===== config.mk =====
export PLATFORM = ihp-sg13g2
export DESIGN_NAME = pipe_run_ctrl_flat
export DESIGN_NICKNAME = d
export VERILOG_FILES = /design/src/rtl/pipe_run_ctrl_if.sv /design/src/rtl/pipe_run_ctrl.sv /design/src/flat_wrapper.sv
export SDC_FILE = /design/constraint.sdc
export NUM_CORES = 1
export LEC_CHECK = 0
export ABC_AREA = 1
export BUFFER_PORTS_ARGS = -buffer_cell sg13g2_buf_2
export CAP_MARGIN = 15
export CORE_UTILIZATION = 47
export CTS_CLUSTER_DIAMETER = 60
export CTS_CLUSTER_SIZE = 5
export DETAILED_ROUTE_END_ITERATION = 8
export HOLD_SLACK_MARGIN = 0.03
export PLACE_DENSITY = 0.79
export SYNTH_ARGS = -nofsm -noshare
export SYNTH_HDL_FRONTEND = slang
export SYNTH_SLANG_ARGS = --single-unit

===== constraint.sdc =====
create_clock -name clk -period 5.88 [get_ports clk]
set_input_delay 1.176 -clock clk [delete_from_list [all_inputs] [get_ports clk]]
set_output_delay 1.176 -clock clk [all_outputs]
set_load 0.05 [all_outputs]

===== src/rtl/pipe_run_ctrl_if.sv =====
// Board-side and core-side signals of the run/step controller.
// master = the controller, slave = the switches/buttons and the CPU core around it.
interface pipe_run_ctrl_if;
  logic [2:0]  pro_reset;
  logic        run_mode;
  logic        step_btn;
  logic        halt_req;
  logic        cpu_en;
  logic        cpu_rst;
  logic [11:0] prog_base;
  logic        halted;
  logic [2:0]  state;
  logic [31:0] cycle_cnt;

  modport master (
    input  pro_reset, run_mode, step_btn, halt_req,
    output cpu_en, cpu_rst, prog_base, halted, state, cycle_cnt
  );

  modport slave (
    output pro_reset, run_mode, step_btn, halt_req,
    input  cpu_en, cpu_rst, prog_base, halted, state, cycle_cnt
  );
endinterface


===== src/rtl/pipe_run_ctrl.sv =====
// Run/step controller for the pipelined CPU core: clock-enable, pipeline flush,
// program select, free-run / debounced single-step and halt handling.
module pipe_run_ctrl #(
  parameter int unsigned DEBOUNCE_CYCLES = 16,
  parameter int unsigned FLUSH_CYCLES    = 5,
  parameter logic [11:0] PROG_STRIDE     = 12'h100
) (
  input  logic            clk,
  input  logic            RST,
  pipe_run_ctrl_if.master bus
);

  localparam int unsigned DW = (DEBOUNCE_CYCLES > 1) ? $clog2(DEBOUNCE_CYCLES) : 1;
  localparam int unsigned FW = (FLUSH_CYCLES > 1) ? $clog2(FLUSH_CYCLES) : 1;
  localparam logic [DW-1:0] DB_MAX  = DW'(DEBOUNCE_CYCLES - 1);
  localparam logic [FW-1:0] FL_INIT = FW'(FLUSH_CYCLES - 1);

  typedef enum logic [2:0] {
    FLUSH      = 3'd0,
    RUN        = 3'd1,
    STEP_WAIT  = 3'd2,
    STEP_PULSE = 3'd3,
    HALTED     = 3'd4
  } state_e;

  logic [2:0]    pro_s1_q, pro_s2_q, pro_prev_q;
  logic          run_s1_q, run_s2_q;
  logic          step_s1_q, step_s2_q;
  logic [DW-1:0] db_cnt_q, db_cnt_d;
  logic          db_lvl_q, db_lvl_d;
  logic          step_evt_q, step_evt_d;
  logic          prog_change;

  state_e        st_q;
  logic [FW-1:0] fl_q;
  logic          cpu_en_q, cpu_rst_q, halted_q;
  logic [11:0]   prog_base_q;
  logic [31:0]   cycle_q;

  always_ff @(posedge clk or posedge RST) begin
    if (RST) begin
      pro_s1_q   <= '0;
      pro_s2_q   <= '0;
      pro_prev_q <= '0;
      run_s1_q   <= 1'b0;
      run_s2_q   <= 1'b0;
      step_s1_q  <= 1'b0;
      step_s2_q  <= 1'b0;
      db_cnt_q   <= '0;
      db_lvl_q   <= 1'b0;
      step_evt_q <= 1'b0;
    end else begin
      pro_s1_q   <= bus.pro_reset;
      pro_s2_q   <= pro_s1_q;
      pro_prev_q <= pro_s2_q;
      run_s1_q   <= bus.run_mode;
      run_s2_q   <= run_s1_q;
      step_s1_q  <= bus.step_btn;
      step_s2_q  <= step_s1_q;
      db_cnt_q   <= db_cnt_d;
      db_lvl_q   <= db_lvl_d;
      step_evt_q <= step_evt_d;
    end
  end

  // Counter only advances while the synced button disagrees with the accepted level;
  // any return to agreement restarts the stability window.
  always_comb begin
    db_cnt_d   = '0;
    db_lvl_d   = db_lvl_q;
    step_evt_d = 1'b0;
    if (step_s2_q != db_lvl_q) begin
      if (db_cnt_q == DB_MAX) begin
        db_lvl_d   = step_s2_q;
        step_evt_d = step_s2_q;
      end else begin
        db_cnt_d = db_cnt_q + DW'(1);
      end
    end
  end

  assign prog_change = (pro_s2_q != pro_prev_q);

  always_ff @(posedge clk or posedge RST) begin
    if (RST) begin
      st_q        <= FLUSH;
      fl_q        <= FL_INIT;
      cpu_en_q    <= 1'b0;
      cpu_rst_q   <= 1'b1;
      halted_q    <= 1'b0;
      prog_base_q <= '0;
      cycle_q     <= '0;
    end else begin
      if (cpu_en_q && (cycle_q != '1)) cycle_q <= cycle_q + 32'd1;

      // Program change overrides every state transition, including halt and step.
      if (prog_change) begin
        st_q        <= FLUSH;
        fl_q        <= FL_INIT;
        cycle_q     <= '0;
        halted_q    <= 1'b0;
        cpu_en_q    <= 1'b0;
        cpu_rst_q   <= 1'b1;
        prog_base_q <= 12'({9'd0, pro_s2_q} * PROG_STRIDE);
      end else begin
        case (st_q)
          FLUSH: begin
            cpu_en_q  <= 1'b0;
            cpu_rst_q <= 1'b1;
            if (fl_q == '0) begin
              cpu_rst_q <= 1'b0;
              if (run_s2_q) begin
                st_q     <= RUN;
                cpu_en_q <= 1'b1;
              end else begin
                st_q <= STEP_WAIT;
              end
            end else begin
              fl_q <= fl_q - FW'(1);
            end
          end
          RUN: begin
            if (bus.halt_req) begin
              st_q     <= HALTED;
              cpu_en_q <= 1'b0;
              halted_q <= 1'b1;
            end else if (!run_s2_q) begin
              st_q     <= STEP_WAIT;
              cpu_en_q <= 1'b0;
            end else begin
              cpu_en_q <= 1'b1;
            end
          end
          STEP_WAIT: begin
            if (run_s2_q) begin
              st_q     <= RUN;
              cpu_en_q <= 1'b1;
            end else if (step_evt_q) begin
              st_q     <= STEP_PULSE;
              cpu_en_q <= 1'b1;
            end else begin
              cpu_en_q <= 1'b0;
            end
          end
          STEP_PULSE: begin
            if (bus.halt_req) begin
              st_q     <= HALTED;
              cpu_en_q <= 1'b0;
              halted_q <= 1'b1;
            end else if (run_s2_q) begin
              st_q     <= RUN;
              cpu_en_q <= 1'b1;
            end else begin
              st_q     <= STEP_WAIT;
              cpu_en_q <= 1'b0;
            end
          end
          HALTED: begin
            cpu_en_q <= 1'b0;
            halted_q <= 1'b1;
          end
          default: begin
            st_q      <= FLUSH;
            fl_q      <= FL_INIT;
            cpu_en_q  <= 1'b0;
            cpu_rst_q <= 1'b1;
          end
        endcase
      end
    end
  end

  assign bus.cpu_en    = cpu_en_q;
  assign bus.cpu_rst   = cpu_rst_q;
  assign bus.prog_base = prog_base_q;
  assign bus.halted    = halted_q;
  assign bus.state     = st_q;
  assign bus.cycle_cnt = cycle_q;

endmodule


===== src/flat_wrapper.sv =====
// flat-port wrapper written by rule: the top's interface ports become plain ports
module pipe_run_ctrl_flat 
#(
  parameter int unsigned DEBOUNCE_CYCLES = 16,
  parameter int unsigned FLUSH_CYCLES    = 5,
  parameter logic [11:0] PROG_STRIDE     = 12'h100
)
  (clk, RST, bus_pro_reset, bus_run_mode, bus_step_btn, bus_halt_req, bus_cpu_en, bus_cpu_rst, bus_prog_base, bus_halted, bus_state, bus_cycle_cnt);
  pipe_run_ctrl_if bus_i ();
  input  logic clk;
  input  logic RST;
  input wire logic [$bits(bus_i.pro_reset)-1:0] bus_pro_reset;
  input wire logic [$bits(bus_i.run_mode)-1:0] bus_run_mode;
  input wire logic [$bits(bus_i.step_btn)-1:0] bus_step_btn;
  input wire logic [$bits(bus_i.halt_req)-1:0] bus_halt_req;
  output wire logic [$bits(bus_i.cpu_en)-1:0] bus_cpu_en;
  output wire logic [$bits(bus_i.cpu_rst)-1:0] bus_cpu_rst;
  output wire logic [$bits(bus_i.prog_base)-1:0] bus_prog_base;
  output wire logic [$bits(bus_i.halted)-1:0] bus_halted;
  output wire logic [$bits(bus_i.state)-1:0] bus_state;
  output wire logic [$bits(bus_i.cycle_cnt)-1:0] bus_cycle_cnt;
  assign bus_i.pro_reset = bus_pro_reset;
  assign bus_i.run_mode = bus_run_mode;
  assign bus_i.step_btn = bus_step_btn;
  assign bus_i.halt_req = bus_halt_req;
  assign bus_cpu_en = bus_i.cpu_en;
  assign bus_cpu_rst = bus_i.cpu_rst;
  assign bus_prog_base = bus_i.prog_base;
  assign bus_halted = bus_i.halted;
  assign bus_state = bus_i.state;
  assign bus_cycle_cnt = bus_i.cycle_cnt;
  pipe_run_ctrl #(.DEBOUNCE_CYCLES(DEBOUNCE_CYCLES), .FLUSH_CYCLES(FLUSH_CYCLES), .PROG_STRIDE(PROG_STRIDE)) u_core (.clk(clk), .RST(RST), .bus(bus_i));
endmodule

* Word-level counts from Yosys, hierarchy flattened
Index checks and enable logic that the tools add are counted.
** Storage, ports and cells
- Output and inout port bits :: 50
- ROM bits :: 0
- Bits in latches :: 0
- Input bits :: 8
- Flip-flop bits (word level) :: 63
- Memories kept :: 0
- Memory bits (writable) :: 0
** Cells by class
- Multiply operators :: 0
- Multiplexer cells :: 31
- $lt $le $gt $ge :: 0
- Bitwise logic cells :: 0
- Equality and inequality tests :: 15
- Shift operators :: 0
- $add $sub $neg :: 3
- Reductions and logical operators :: 11
- Divide/modulo/power cells :: 0
** Operators by type and width (number)
- two-way mux 32 bit :: 2
- adder 32 x 1 -> 32 bit (second input constant) :: 1
- inequality test 32 bit (second input constant) :: 1
- two-way mux 3 bit :: 9
- one-hot mux 3 bit (5 select lines) :: 1
- two-way mux 1 bit :: 12
- two-way mux 4 bit :: 2
- equality test 3 x 2 -> 1 bit (second input constant) :: 2
- logical NOT 3 bit :: 2
- inequality test 3 x 1 -> 1 bit (second input constant) :: 2
- one-hot mux 3 bit (2 select lines) :: 1
- AND reduction 2 bit :: 3
- adder 4 x 1 -> 4 bit (second input constant) :: 1
- equality test 4 bit (second input constant) :: 1
- inequality test 2 x 1 -> 1 bit (second input constant) :: 2
- inequality test 4 x 1 -> 1 bit (second input constant) :: 1
- inequality test 4 bit (second input constant) :: 1
- one-hot mux 1 bit (2 select lines) :: 2
- AND reduction 4 bit :: 1
- OR reduction 4 bit :: 1
- equality test 3 x 1 -> 1 bit (second input constant) :: 1
- equality test 3 bit (second input constant) :: 1
- inequality test 3 x 2 -> 1 bit (second input constant) :: 1
- inequality test 3 bit :: 1
- other kinds (8) :: 8

* Depth between registers and ports, before layout
Gate-level depths: netlist of the first run.
- Word-level depth :: 4
- Depth in mapped cells :: 16
- Mapped depth without buffers :: 16

* Least setup slack after synthesis of the first run
No wires, ideal clock.
- Kind :: register to register
- From :: reg u_core.cycle_q[0], in the netlist u_core.bus.cycle_cnt[0]
- To :: reg u_core.cycle_q[15], in the netlist u_core.bus.cycle_cnt[15]
- Data arrival time :: 2.188 ns
- Path buffers :: 1
- Data required time :: 5.760 ns
- Slack :: 3.572 ns
- Cell stages (with the launch flop) :: 16
- Cell sequence :: dfrbpq_1 -> nand3_1 -> nor3_2 -> nand4_1 -> nor3_2 -> nand4_1 -> nor3_2 -> nand4_1 -> nor3_2 -> nand4_1 -> nor3_2 -> nor2_1 -> nor2_2 -> buf_8 -> nand2_2 -> nand2_1
** On the way
- Word-level cells in the longest chain between the ends :: 3
- Elaborated cells between the ends (all ways) :: 6
** Ends and longest elaborated chain
- start, declared :: RTL line pipe_run_ctrl.sv:38 : logic [31:0] cycle_q;
- start signal, assigned :: RTL line pipe_run_ctrl.sv:94 : if (cpu_en_q && (cycle_q != '1)) cycle_q <= cycle_q + 32'd1;
- adder 32 x 1 -> 32 bit / inequality test 32 bit (equally long branches) :: RTL line pipe_run_ctrl.sv:94
- two-way mux 32 bit / logical AND 1 bit (equally long branches) :: RTL line pipe_run_ctrl.sv:94
- two-way mux 32 bit / nonzero test 2 bit (equally long branches)
Several ways; a longest one is shown, not always the timed one. The select of a mux whose other input is x is not followed.
A chain may end at the register's enable or synchronous reset.

* Worst setup path in the final report of the first run
Same ends and word-level chain as after synthesis.

==> flow_metrics.py, run 1 <==
metrics = {
    "grt": {
        "antenna_found_initial": 0,
        "grt_pass1_wl_mm": 16.5,
        "grt_pass1_vias": 2705,
        "grt_use_total_pct": 6.88,
        "grt_start_max_net_pins": 17,
        "grt-ovfl-total": 0,
    },
    "floorplanning": {
        "core_area_mm2": 0.0116,
        "ios": 58,
        "fp.dieW_um": 145,
        "die_area_mm2": 0.0211,
        "die_h_um": 145,
        "start_util_pct": 49.2,
        "rows": 28,
        "taps": 0,
    },
    "yosys": {
        "synth_cell_types": 23,
        "synthSimpleGateAreaFrac_pct": 31.9,
        "synth_comb_area_leader": "simple AND/OR/NAND/NOR gates",
        "muxShareOfSynthArea_pct": 0.952,
        "yosysSeqAreaShare_pct": 54.0,
        "syn_area_mm2": 0.00572,
        "ys_seq_elements": 63,
        "yosys_warnings": 1,
        "synth-xor-area-share_pct": 2.03,
        "synth_compound_area_share_pct": 4.41,
        "avgSynthCellArea_um2": 15.3,
        "syn_inst": 375,
    },
    "routing": {
        "wl_metal3_mm": 4.55,
        "vias": 2689,
        "drt-total-wl_mm": 10.2,
        "dr.pass1.iters": 4,
        "drt_iter0_drc": 216,
        "wl_metal2_mm": 5.16,
        "route.detailed.drc": 0,
        "ant_nets": 0,
        "wl_per_cell_um": 22.7,
        "dr_wl_metal4_um": 529,
        "viasPerCell": 5.95,
    },
    "clock_network": {
        "cts_buffers": 17,
        "clock_sinks": 63,
        "cts-hold-fix-buffers": 0,
        "clock_latency_ns": 0.33,
        "h-tree-depth": 4,
        "cts_setup_buffers": 0,
        "cts_resized": 0,
        "root_buffer": "buf_4",
        "cts_tree": "built",
        "path_clk_slew_ns": 0.03,
        "clockBufferDepth": 2,
    },
    "timing": {
        "slew_headroom_pct": 87.5,
        "fmax_mhz": 361,
        "finalMaxSlewViolations": 0,
        "tightest_slew_ns": 0.314,
        "clock_skew_ns": 0.00419,
        "report.final.setup_viol": 0,
        "drv_fanout": 1,
        "post-route-min-period_ns": 2.77,
        "rsz0062_at_grt": "false",
        "fin_crit_sh_pct": 47.1,
        "tns_ns": 0,
        "hold_violations": 0,
    },
    "critical_path": {
        "reg2regPathDepth": 16,
        "cp-start-kind": "flop",
        "required_ns": 6.08,
        "cp-end-kind": "flop",
        "r2r_setup_slack_ns": 3.11,
        "reg2reg_to": "u_core.bus.cycle_cnt[15]",
        "worstReg2RegStart": "u_core.bus.cycle_cnt[0]",
        "critical_path_arrival_ns": 2.98,
        "cp_max_fo": 8,
        "path_class": "flop to flop",
    },
    "power": {
        "power_leakage_nw": 340,
        "cellPowerDensity_mw_per_mm2": 144,
        "irDropWorstVdd_mv": 1.63,
    },
    "flow_run": {
        "cap_violations": 0,
    },
    "placement": {
        "io_buffers": 48,
        "globalplace.congestion": 0.492,
        "dp.cells": 434,
        "hpwlAfterDp_mm": 7.95,
    },
    "min_path": {
        "hold_start": "u_core.pro_s1_q[1]",
        "hold_path_class": "flop to flop",
        "hold-path-endpoint": "u_core.pro_s2_q[1]",
        "hold_depth": 0,
    },
    "final_layout": {
        "fin_cells": 452,
        "antenna_cells": 0,
        "area_delta_synth_final_pct": 15.6,
        "final_cell_mix": "nand2_1 (73), dfrbpq_1 (63), buf_2 (48)",
        "utilization_pct": 56.8,
        "nets": 461,
        "drive_gt1_share_pct": 19.0,
        "mostFrequentLayoutCell": "nand2_1",
    },
    "outcome": {
        "violations": "fanout limit",
        "status": "finished, violations left",
    },
}
==> worst max-delay path by stage <==
stage	startpoint	to	slack [ns]	cells past startpoint
2_1_floorplan	RST	u_core.bus.cpu_en	3.39	1
3_3_place_gp	u_core.bus.cycle_cnt[1]	u_core.bus.cycle_cnt[29]	3.31	16
3_5_place_dp	u_core.bus.cycle_cnt[0]	u_core.bus.cycle_cnt[15]	3.16	16
4_1_cts	u_core.bus.cycle_cnt[0]	u_core.bus.cycle_cnt[15]	3.14	16
5_1_grt	u_core.bus.cycle_cnt[0]	u_core.bus.cycle_cnt[13]	2.81	16
6_report	u_core.bus.cycle_cnt[0]	u_core.bus.cycle_cnt[15]	3.11	16
==> cells by family after synthesis <==
| family | after synthesis |
|---|---|
| buf+inv | 61 |
| flops | 63 |
| xor+xnor | 8 |
| compound gates | 26 |
| simple gates | 213 |
| mux | 3 |
| other cells | 1 |
==> power breakdown <==
part | internal, mW | total (mW) | switching (mW)
clock network | 0.205 | 0.321 | 0.115
logic | 0.0111 | 0.0390 | 0.0279
registers | 0.587 | 0.590 | 0.00345
total | 0.802 | 0.950 | 0.147
==> per-stage QoR <==
stage / instance area, um^2 / setup slack [ns] / hold slack, ns / power (mW)
6_report: 6610 / 3.11 / 0.194 / 0.950
5_1_grt: 6610 / 2.81 / 0.198 / 0.978
4_1_cts: 6610 / 3.14 / 0.194 / 0.953
3_5_place_dp: 6220 / 3.16 / 0.184 / 0.634
3_3_place_gp: 6220 / 3.31 / 0.184 / 0.633
2_1_floorplan: 5780 / 3.39 / 0.184 / 0.626
==> layout make-up <==
cell class	count	area (um^2)
Clock buffer	17	392
Clock inverter	1	5.44
Fill cell	659	5020
Inverter	45	245
Multi-Input combinational cell	250	2250
Sequential cell	63	3090
Tie cell	9	65.3
Timing Repair Buffer	67	573
==> registers in the layout, indices dropped and copies added, names as in the netlist <==
signal and cells:
u_core.bus.halted 1, u_core.bus.cpu_rst 1, u_core.db_cnt_q 4, u_core.fl_q 3, u_core.bus.prog_base 3, u_core.step_evt_q 1
u_core.pro_prev_q 3, u_core.db_lvl_q 1, u_core.bus.state 3, u_core.pro_s1_q 3, u_core.pro_s2_q 3, u_core.run_s2_q 1
u_core.step_s1_q 1, u_core.bus.cpu_en 1, u_core.bus.cycle_cnt 32, u_core.step_s2_q 1, u_core.run_s1_q 1
==> critical path: stages (launching register included) <==
cell,delay [ns]
dfrbpq_1,0.24
nand3_1,0.19
nor3_2,0.16
nand4_1,0.17
nor3_2,0.15
nand4_1,0.18
nor3_2,0.13
nand4_1,0.17
nor3_2,0.11
nand4_1,0.20
nor3_2,0.15
nor2_1,0.11
nor2_2,0.15
buf_1,0.21
buf_1,0.21
nand2_2,0.07
nand2_1,0.04
==> Yosys cell counts <==
master / count / area (um^2)
nand3_1: 30 / 272
buf_2: 1 / 9.07
nor2b_1: 8 / 72.6
nor2_1: 41 / 298
xor2_1: 3 / 43.5
a221oi_1: 3 / 43.5
nand2_1: 73 / 530
mux2_1: 3 / 54.4
nand2_2: 13 / 142
xnor2_1: 5 / 72.6
nand4_1: 10 / 109
buf_8: 1 / 23.6
nor3_2: 7 / 114
and3_1: 1 / 12.7
nor2_2: 1 / 10.9
dfrbpq_1: 63 / 3090
o21ai_1: 7 / 63.5
a21oi_1: 16 / 145
tielo: 1 / 7.26
nand2b_1: 2 / 18.1
inv_1: 45 / 245
nor3_1: 27 / 245
buf_1: 14 / 102
==> metal layers <==
metal / vias to the layer above / part of all wire, % / global-route usage, %
Metal5: - / 0 / 0
Metal4: 0 / 5.2 / 0.240
Metal3: 91 / 44 / 10.6
Metal2: 1189 / 50 / 17.5
Metal1: 1409 / - / -
Note: power is estimated with default switching activity, not from simulation.
==> run 2, diff against run 1 <==
==> constraint.sdc (replaced) <==
create_clock -name clk -period 2.55 [get_ports clk]
set_input_delay 0.51 -clock clk [delete_from_list [all_inputs] [get_ports clk]]
set_output_delay 0.51 -clock clk [all_outputs]
set_load 0.05 [all_outputs]
==> run 2 against run 1 <==
The run still ends with fanout limit unresolved. Non-clock buffer count grew 44. Cell count grew 9.7%. Utilization grew 3.1 points. Global-route usage grew 0.080 points. Maximum frequency grew 8.9%. Power grew 130%. Combinational power grew 140%. Critical endpoint is now u_core.bus.cycle_cnt[16]. Largest cell class unchanged. Largest power group unchanged. Highest routed layer is now Metal5.
==> flow_metrics.py, run 2 (synthesized netlist as in run 1, its figures left out) <==
metrics = {
    "grt": {
        "metal3_usage_pct": 11.1,
        "grt_start_max_net_pins": 17,
        "grt_pass1_vias": 2714,
        "grt_use_metal2_pct": 17.3,
        "antenna_found_initial": 0,
        "grt_most_used_layer": "Metal2",
        "grt_use_total_pct": 6.96,
        "grt-ovfl-total": 0,
        "metal4_usage_pct": 0.240,
        "grt_pass1_wl_mm": 16.7,
    },
    "placement": {
        "dpl_cell_area_mm2": 0.00624,
        "globalplace.congestion": 0.494,
        "post-place-ws_ns": 0.0754,
        "hpwlAfterDp_mm": 7.78,
        "io_buffers": 48,
    },
    "outcome": {
        "status": "finished, violations left",
        "violations": "fanout limit",
    },
    "critical_path": {
        "cp_slowest_cell": "dfrbpq_1",
        "reg2regPathDepth": 15,
        "crit_path_start": "u_core.bus.cycle_cnt[3]",
        "path_cells": "inv_1, nor3_1, nand4_1, nor3_2, nand4_1, nor3_1, nand4_1, nor3_2, nand3_1, nor3_2, nand3_1, buf_2, buf_1, a21oi_1, nor2b_1",
        "critical_path_arrival_ns": 2.76,
        "worstReg2RegStart": "u_core.bus.cycle_cnt[3]",
        "cp-start-kind": "flop",
        "slowest_delay_ns": 0.22,
        "cpLargestDelayFamily": "simple AND/OR/NAND/NOR gates",
        "cp-end-kind": "flop",
        "path_class": "flop to flop",
        "crit_buf_inv": 3,
        "reg2reg_to": "u_core.bus.cycle_cnt[16]",
        "cp_max_fo": 8,
        "r2r_setup_slack_ns": 0.005,
        "required_ns": 2.76,
    },
    "routing": {
        "wl_metal3_mm": 4.92,
        "vias": 2963,
        "dr_wl_metal4_um": 867,
        "route.detailed.drc": 0,
        "wl_metal2_mm": 5.70,
        "ant_nets": 0,
        "wl_per_cell_um": 23.2,
        "drt-total-wl_mm": 11.5,
        "drt_iter0_drc": 205,
        "viasPerCell": 5.97,
        "dr.pass1.iters": 5,
    },
    "floorplanning": {
        "die_area_mm2": 0.0211,
        "taps": 0,
        "die_h_um": 145,
        "fp.dieW_um": 145,
        "start_util_pct": 49.2,
        "rows": 28,
        "ios": 58,
        "core_area_mm2": 0.0116,
    },
    "final_layout": {
        "area_delta_synth_final_pct": 21.9,
        "antenna_cells": 0,
        "fill_cells": 617,
        "nets": 505,
        "largest_reg_flops": 32,
        "final_area_mm2": 0.00697,
        "mostFrequentLayoutCell": "nand2_1",
        "final_cell_mix": "nand2_1 (73), dfrbpq_1 (60), buf_1 (58)",
        "drive_gt1_share_pct": 19.4,
    },
    "clock_network": {
        "path_clk_slew_ns": 0.03,
        "clock_sinks": 63,
        "clockBufferDepth": 2,
        "clock_latency_ns": 0.34,
        "h-tree-depth": 4,
        "cts_buffers": 17,
        "cts_tree": "built",
        "root_buffer": "buf_4",
    },
    "power": {
        "power_leakage_nw": 327,
        "cellPowerDensity_mw_per_mm2": 315,
        "irDropWorstVdd_mv": 3.32,
    },
    "min_path": {
        "hold_path_class": "flop to flop",
        "hold_depth": 0,
        "hold-path-endpoint": "u_core.pro_s2_q[0]",
        "hold_start": "u_core.pro_s1_q[0]",
    },
    "timing": {
        "slew_headroom_pct": 84.5,
        "timing.final.ws_setup_ns": 0.00476,
        "fin_crit_sh_pct": 99.8,
        "finalMaxSlewViolations": 0,
        "clock_skew_ns": 0.0121,
        "report.final.setup_viol": 0,
        "drv_fanout": 1,
        "post-route-min-period_ns": 2.55,
        "tightest_slew_ns": 0.388,
        "tns_ns": 0,
        "hold_violations": 0,
        "fmax_mhz": 393,
    },
    "flow_run": {
        "cap_violations": 0,
    },
}
-- run 2: timing repair --
item                                    CTS  global route
setup buffers                             0            42
hold buffers                              0             0
gates resized for setup                   0            10
endpoints found under the setup margin    0            29
-- run 2: area by class of cell --
class | instances | area, um^2 | area share (%)
Multi-Input combinational cell | 250 | 2260 | 32.4
Clock inverter | 1 | 5.44 | 0.0781
Timing Repair Buffer | 111 | 913 | 13.1
Tie cell | 9 | 65.3 | 0.937
Sequential cell | 63 | 3090 | 44.4
Inverter | 45 | 245 | 3.51
Clock buffer | 17 | 392 | 5.62
-- run 2: worst max-delay path by stage --
stage	to	slack, ns	depth (start not counted)
finish	u_core.bus.cycle_cnt[16]	0.005	15
global route	u_core.bus.cycle_cnt[3]	-0.16	31
CTS	u_core.bus.cycle_cnt[15]	0.03	15
detailed placement	u_core.bus.cycle_cnt[10]	0.08	15
global placement	u_core.bus.cycle_cnt[10]	0.19	15
floorplan	u_core.bus.cycle_cnt[15]	0.24	15
-- run 2: where the power goes --
part / internal, mW / total, mW / switching, mW
logic: 0.0273 / 0.0943 / 0.0670
clock network: 0.473 / 0.741 / 0.268
registers: 1.35 / 1.36 / 0.00768
total: 1.85 / 2.20 / 0.343
-- run 2: stage by stage --
stage               hold WS [ns]  utilization, %  power [mW]  cells
floorplan                  0.184               -        1.44    383
global placement           0.184            53.6        1.46    437
detailed placement         0.184            53.6        1.46    437
CTS                        0.190            57.1        2.21    455
global route               0.196            59.9        2.27    496
finish                     0.192            59.9        2.20    496
-- run 2: per-layer routing --
| layer | up-vias | share of wire, % |
|---|---|---|
| Metal5 | - | 0.026 |
| Metal4 | 2 | 7.5 |
| Metal3 | 150 | 43 |
| Metal2 | 1317 | 50 |
| Metal1 | 1494 | - |
==> run 3, diff against run 2 <==
==> constraint.sdc (replaced) <==
create_clock -name clk -period 3.1 [get_ports clk]
set_input_delay 0.62 -clock clk [delete_from_list [all_inputs] [get_ports clk]]
set_output_delay 0.62 -clock clk [all_outputs]
set_load 0.05 [all_outputs]
==> run 3 against run 2 <==
The flow still finishes with violations (fanout limit). Cell area is 5.2% lower. Routed wire length is 12% lower. Maximum frequency is 5.7% lower. Non-clock buffer count is 45 lower. Critical path depth is 1 lower. Clock-buffer cell count stayed put. Sequential share of layout area is 2.4 points higher. Combinational power is 21% lower. Clock skew is 0.0061 ns lower. Sequential power is 18% lower. Highest routed layer is now Metal4.
==> flow_metrics.py, run 3 (synthesized netlist as in run 1, its figures left out) <==
metrics = {
    "clock_network": {
        "root_buffer": "buf_4",
        "cts_tree": "built",
        "clock_sinks": 63,
        "cts-hold-fix-buffers": 0,
        "clockBufferDepth": 2,
        "h-tree-depth": 4,
        "path_clk_slew_ns": 0.03,
        "cts_setup_buffers": 0,
        "clock_latency_ns": 0.33,
        "cts_resized": 0,
        "cts_buffers": 17,
    },
    "final_layout": {
        "nets": 460,
        "fin_cells": 451,
        "area_delta_synth_final_pct": 15.5,
        "largest_reg_flops": 32,
        "final_cell_mix": "nand2_1 (73), dfrbpq_1 (63), buf_2 (48)",
        "drive_gt1_share_pct": 19.1,
        "antenna_cells": 0,
        "mostFrequentLayoutCell": "nand2_1",
        "fill_cells": 645,
    },
    "timing": {
        "fmax_mhz": 370,
        "tns_ns": 0,
        "hold_violations": 0,
        "tightest_slew_ns": 0.377,
        "slew_headroom_pct": 85.0,
        "post-route-min-period_ns": 2.70,
        "finalMaxSlewViolations": 0,
        "report.final.setup_viol": 0,
        "clock_skew_ns": 0.00595,
        "whs_ns": 0.193,
        "drv_fanout": 1,
        "fin_crit_sh_pct": 87.1,
        "rsz0062_at_grt": "false",
    },
    "routing": {
        "route.detailed.drc": 0,
        "ant_nets": 0,
        "drt-total-wl_mm": 10.1,
        "wl_per_cell_um": 22.4,
        "drt_iter0_drc": 188,
        "vias": 2667,
        "viasPerCell": 5.91,
        "dr.pass1.iters": 4,
    },
    "floorplanning": {
        "die_area_mm2": 0.0211,
        "ios": 58,
        "rows": 28,
        "taps": 0,
        "fp.dieW_um": 145,
        "core_area_mm2": 0.0116,
        "start_util_pct": 49.2,
        "die_h_um": 145,
    },
    "critical_path": {
        "required_ns": 3.31,
        "cp-end-kind": "flop",
        "critical_path_arrival_ns": 2.91,
        "crit_path_start": "u_core.bus.cycle_cnt[0]",
        "crit_buf_inv": 1,
        "reg2reg_to": "u_core.bus.cycle_cnt[17]",
        "cp_max_fo": 6,
        "cpLargestDelayFamily": "simple AND/OR/NAND/NOR gates",
        "slowest_delay_ns": 0.25,
        "reg2regPathDepth": 14,
        "cp-start-kind": "flop",
        "worst-path-stages": 14,
        "setup.worst_path.end": "u_core.bus.cycle_cnt[17]",
        "cp_slowest_cell": "nand3_1",
        "path_cells": "nand2_2, nor3_1, nand4_1, nor3_1, nand4_1, nor3_1, nand4_1, nor3_2, nand3_1, nor3_2, nand3_1, buf_1, a21oi_1, nor2b_1",
        "r2r_setup_slack_ns": 0.40,
        "path_class": "flop to flop",
        "worstReg2RegStart": "u_core.bus.cycle_cnt[0]",
    },
    "placement": {
        "dp.cells": 433,
        "globalplace.congestion": 0.492,
        "io_buffers": 48,
        "hpwlAfterDp_mm": 7.78,
    },
    "grt": {
        "grt_use_total_pct": 6.78,
        "antenna_found_initial": 0,
        "metal3_usage_pct": 10.9,
        "metal4_usage_pct": 0,
        "grt_pass1_vias": 2663,
        "grt_use_metal2_pct": 17.0,
        "grt_pass1_wl_mm": 16.3,
        "grt_start_max_net_pins": 17,
        "grt-ovfl-total": 0,
        "grt_most_used_layer": "Metal2",
    },
    "min_path": {
        "hold_path_class": "flop to flop",
        "hold_depth": 0,
    },
    "outcome": {
        "status": "finished, violations left",
        "violations": "fanout limit",
    },
    "flow_run": {
        "cap_violations": 0,
    },
    "power": {
        "cellPowerDensity_mw_per_mm2": 272,
        "power_leakage_nw": 344,
        "p_total_mw": 1.80,
        "irDropWorstVdd_mv": 2.70,
    },
}
==> run 3: layout make-up <==
type	count	area (um^2)	share of cell area [%]
tie	9	65.3	0.989
multi-input combinational	250	2250	34.0
sequential	63	3090	46.7
clock buffer	17	392	5.93
timing repair buffer	66	566	8.57
clock inverter	1	5.44	0.0824
inverter	45	245	3.71
==> run 3: metal layers <==
layer,vias to the layer above,share of wire (%),routed length [um]
Metal1,1405,-,-
Metal2,1206,50,5040
Metal3,56,47,4760
Metal4,0,2.9,294
Metal5,-,0,0
==> run 3: worst min path at each step <==
stage | startpoint | to | slack, ns
3_5_place_dp | u_core.pro_s1_q[1] | u_core.pro_s2_q[1] | 0.18
5_1_grt | u_core.pro_s1_q[0] | u_core.pro_s2_q[0] | 0.20
4_1_cts | u_core.pro_s1_q[0] | u_core.pro_s2_q[0] | 0.19
2_1_floorplan | u_core.pro_s1_q[0] | u_core.pro_s2_q[0] | 0.18
6_report | u_core.pro_s1_q[1] | u_core.pro_s2_q[1] | 0.19
3_3_place_gp | u_core.pro_s1_q[0] | u_core.pro_s2_q[0] | 0.18
==> run 3: through the flow <==
| step | setup WS, ns | utilization (%) | instance area (um^2) |
|---|---|---|---|
| 2_1_floorplan | 0.792 | - | 5780 |
| 3_3_place_gp | 0.519 | 53.4 | 6210 |
| 3_5_place_dp | 0.469 | 53.4 | 6210 |
| 4_1_cts | 0.457 | 56.8 | 6610 |
| 5_1_grt | 0.146 | 56.8 | 6610 |
| 6_report | 0.400 | 56.8 | 6610 |
==> run 3: power breakdown <==
group | switching (mW) | internal, mW
Clock | 0.218 | 0.389
Sequential | 0.00615 | 1.11
Combinational | 0.0535 | 0.0207
Total | 0.278 | 1.52
==> run 3: worst reg2reg max path: cells and delay by family, from the launching register on <==
family,cells,stage delay [ns]
and+or+nand+nor,12,2.07
AOI/OAI and AO/OA,1,0.10
buffers and inverters,1,0.18
DFF,1,0.23
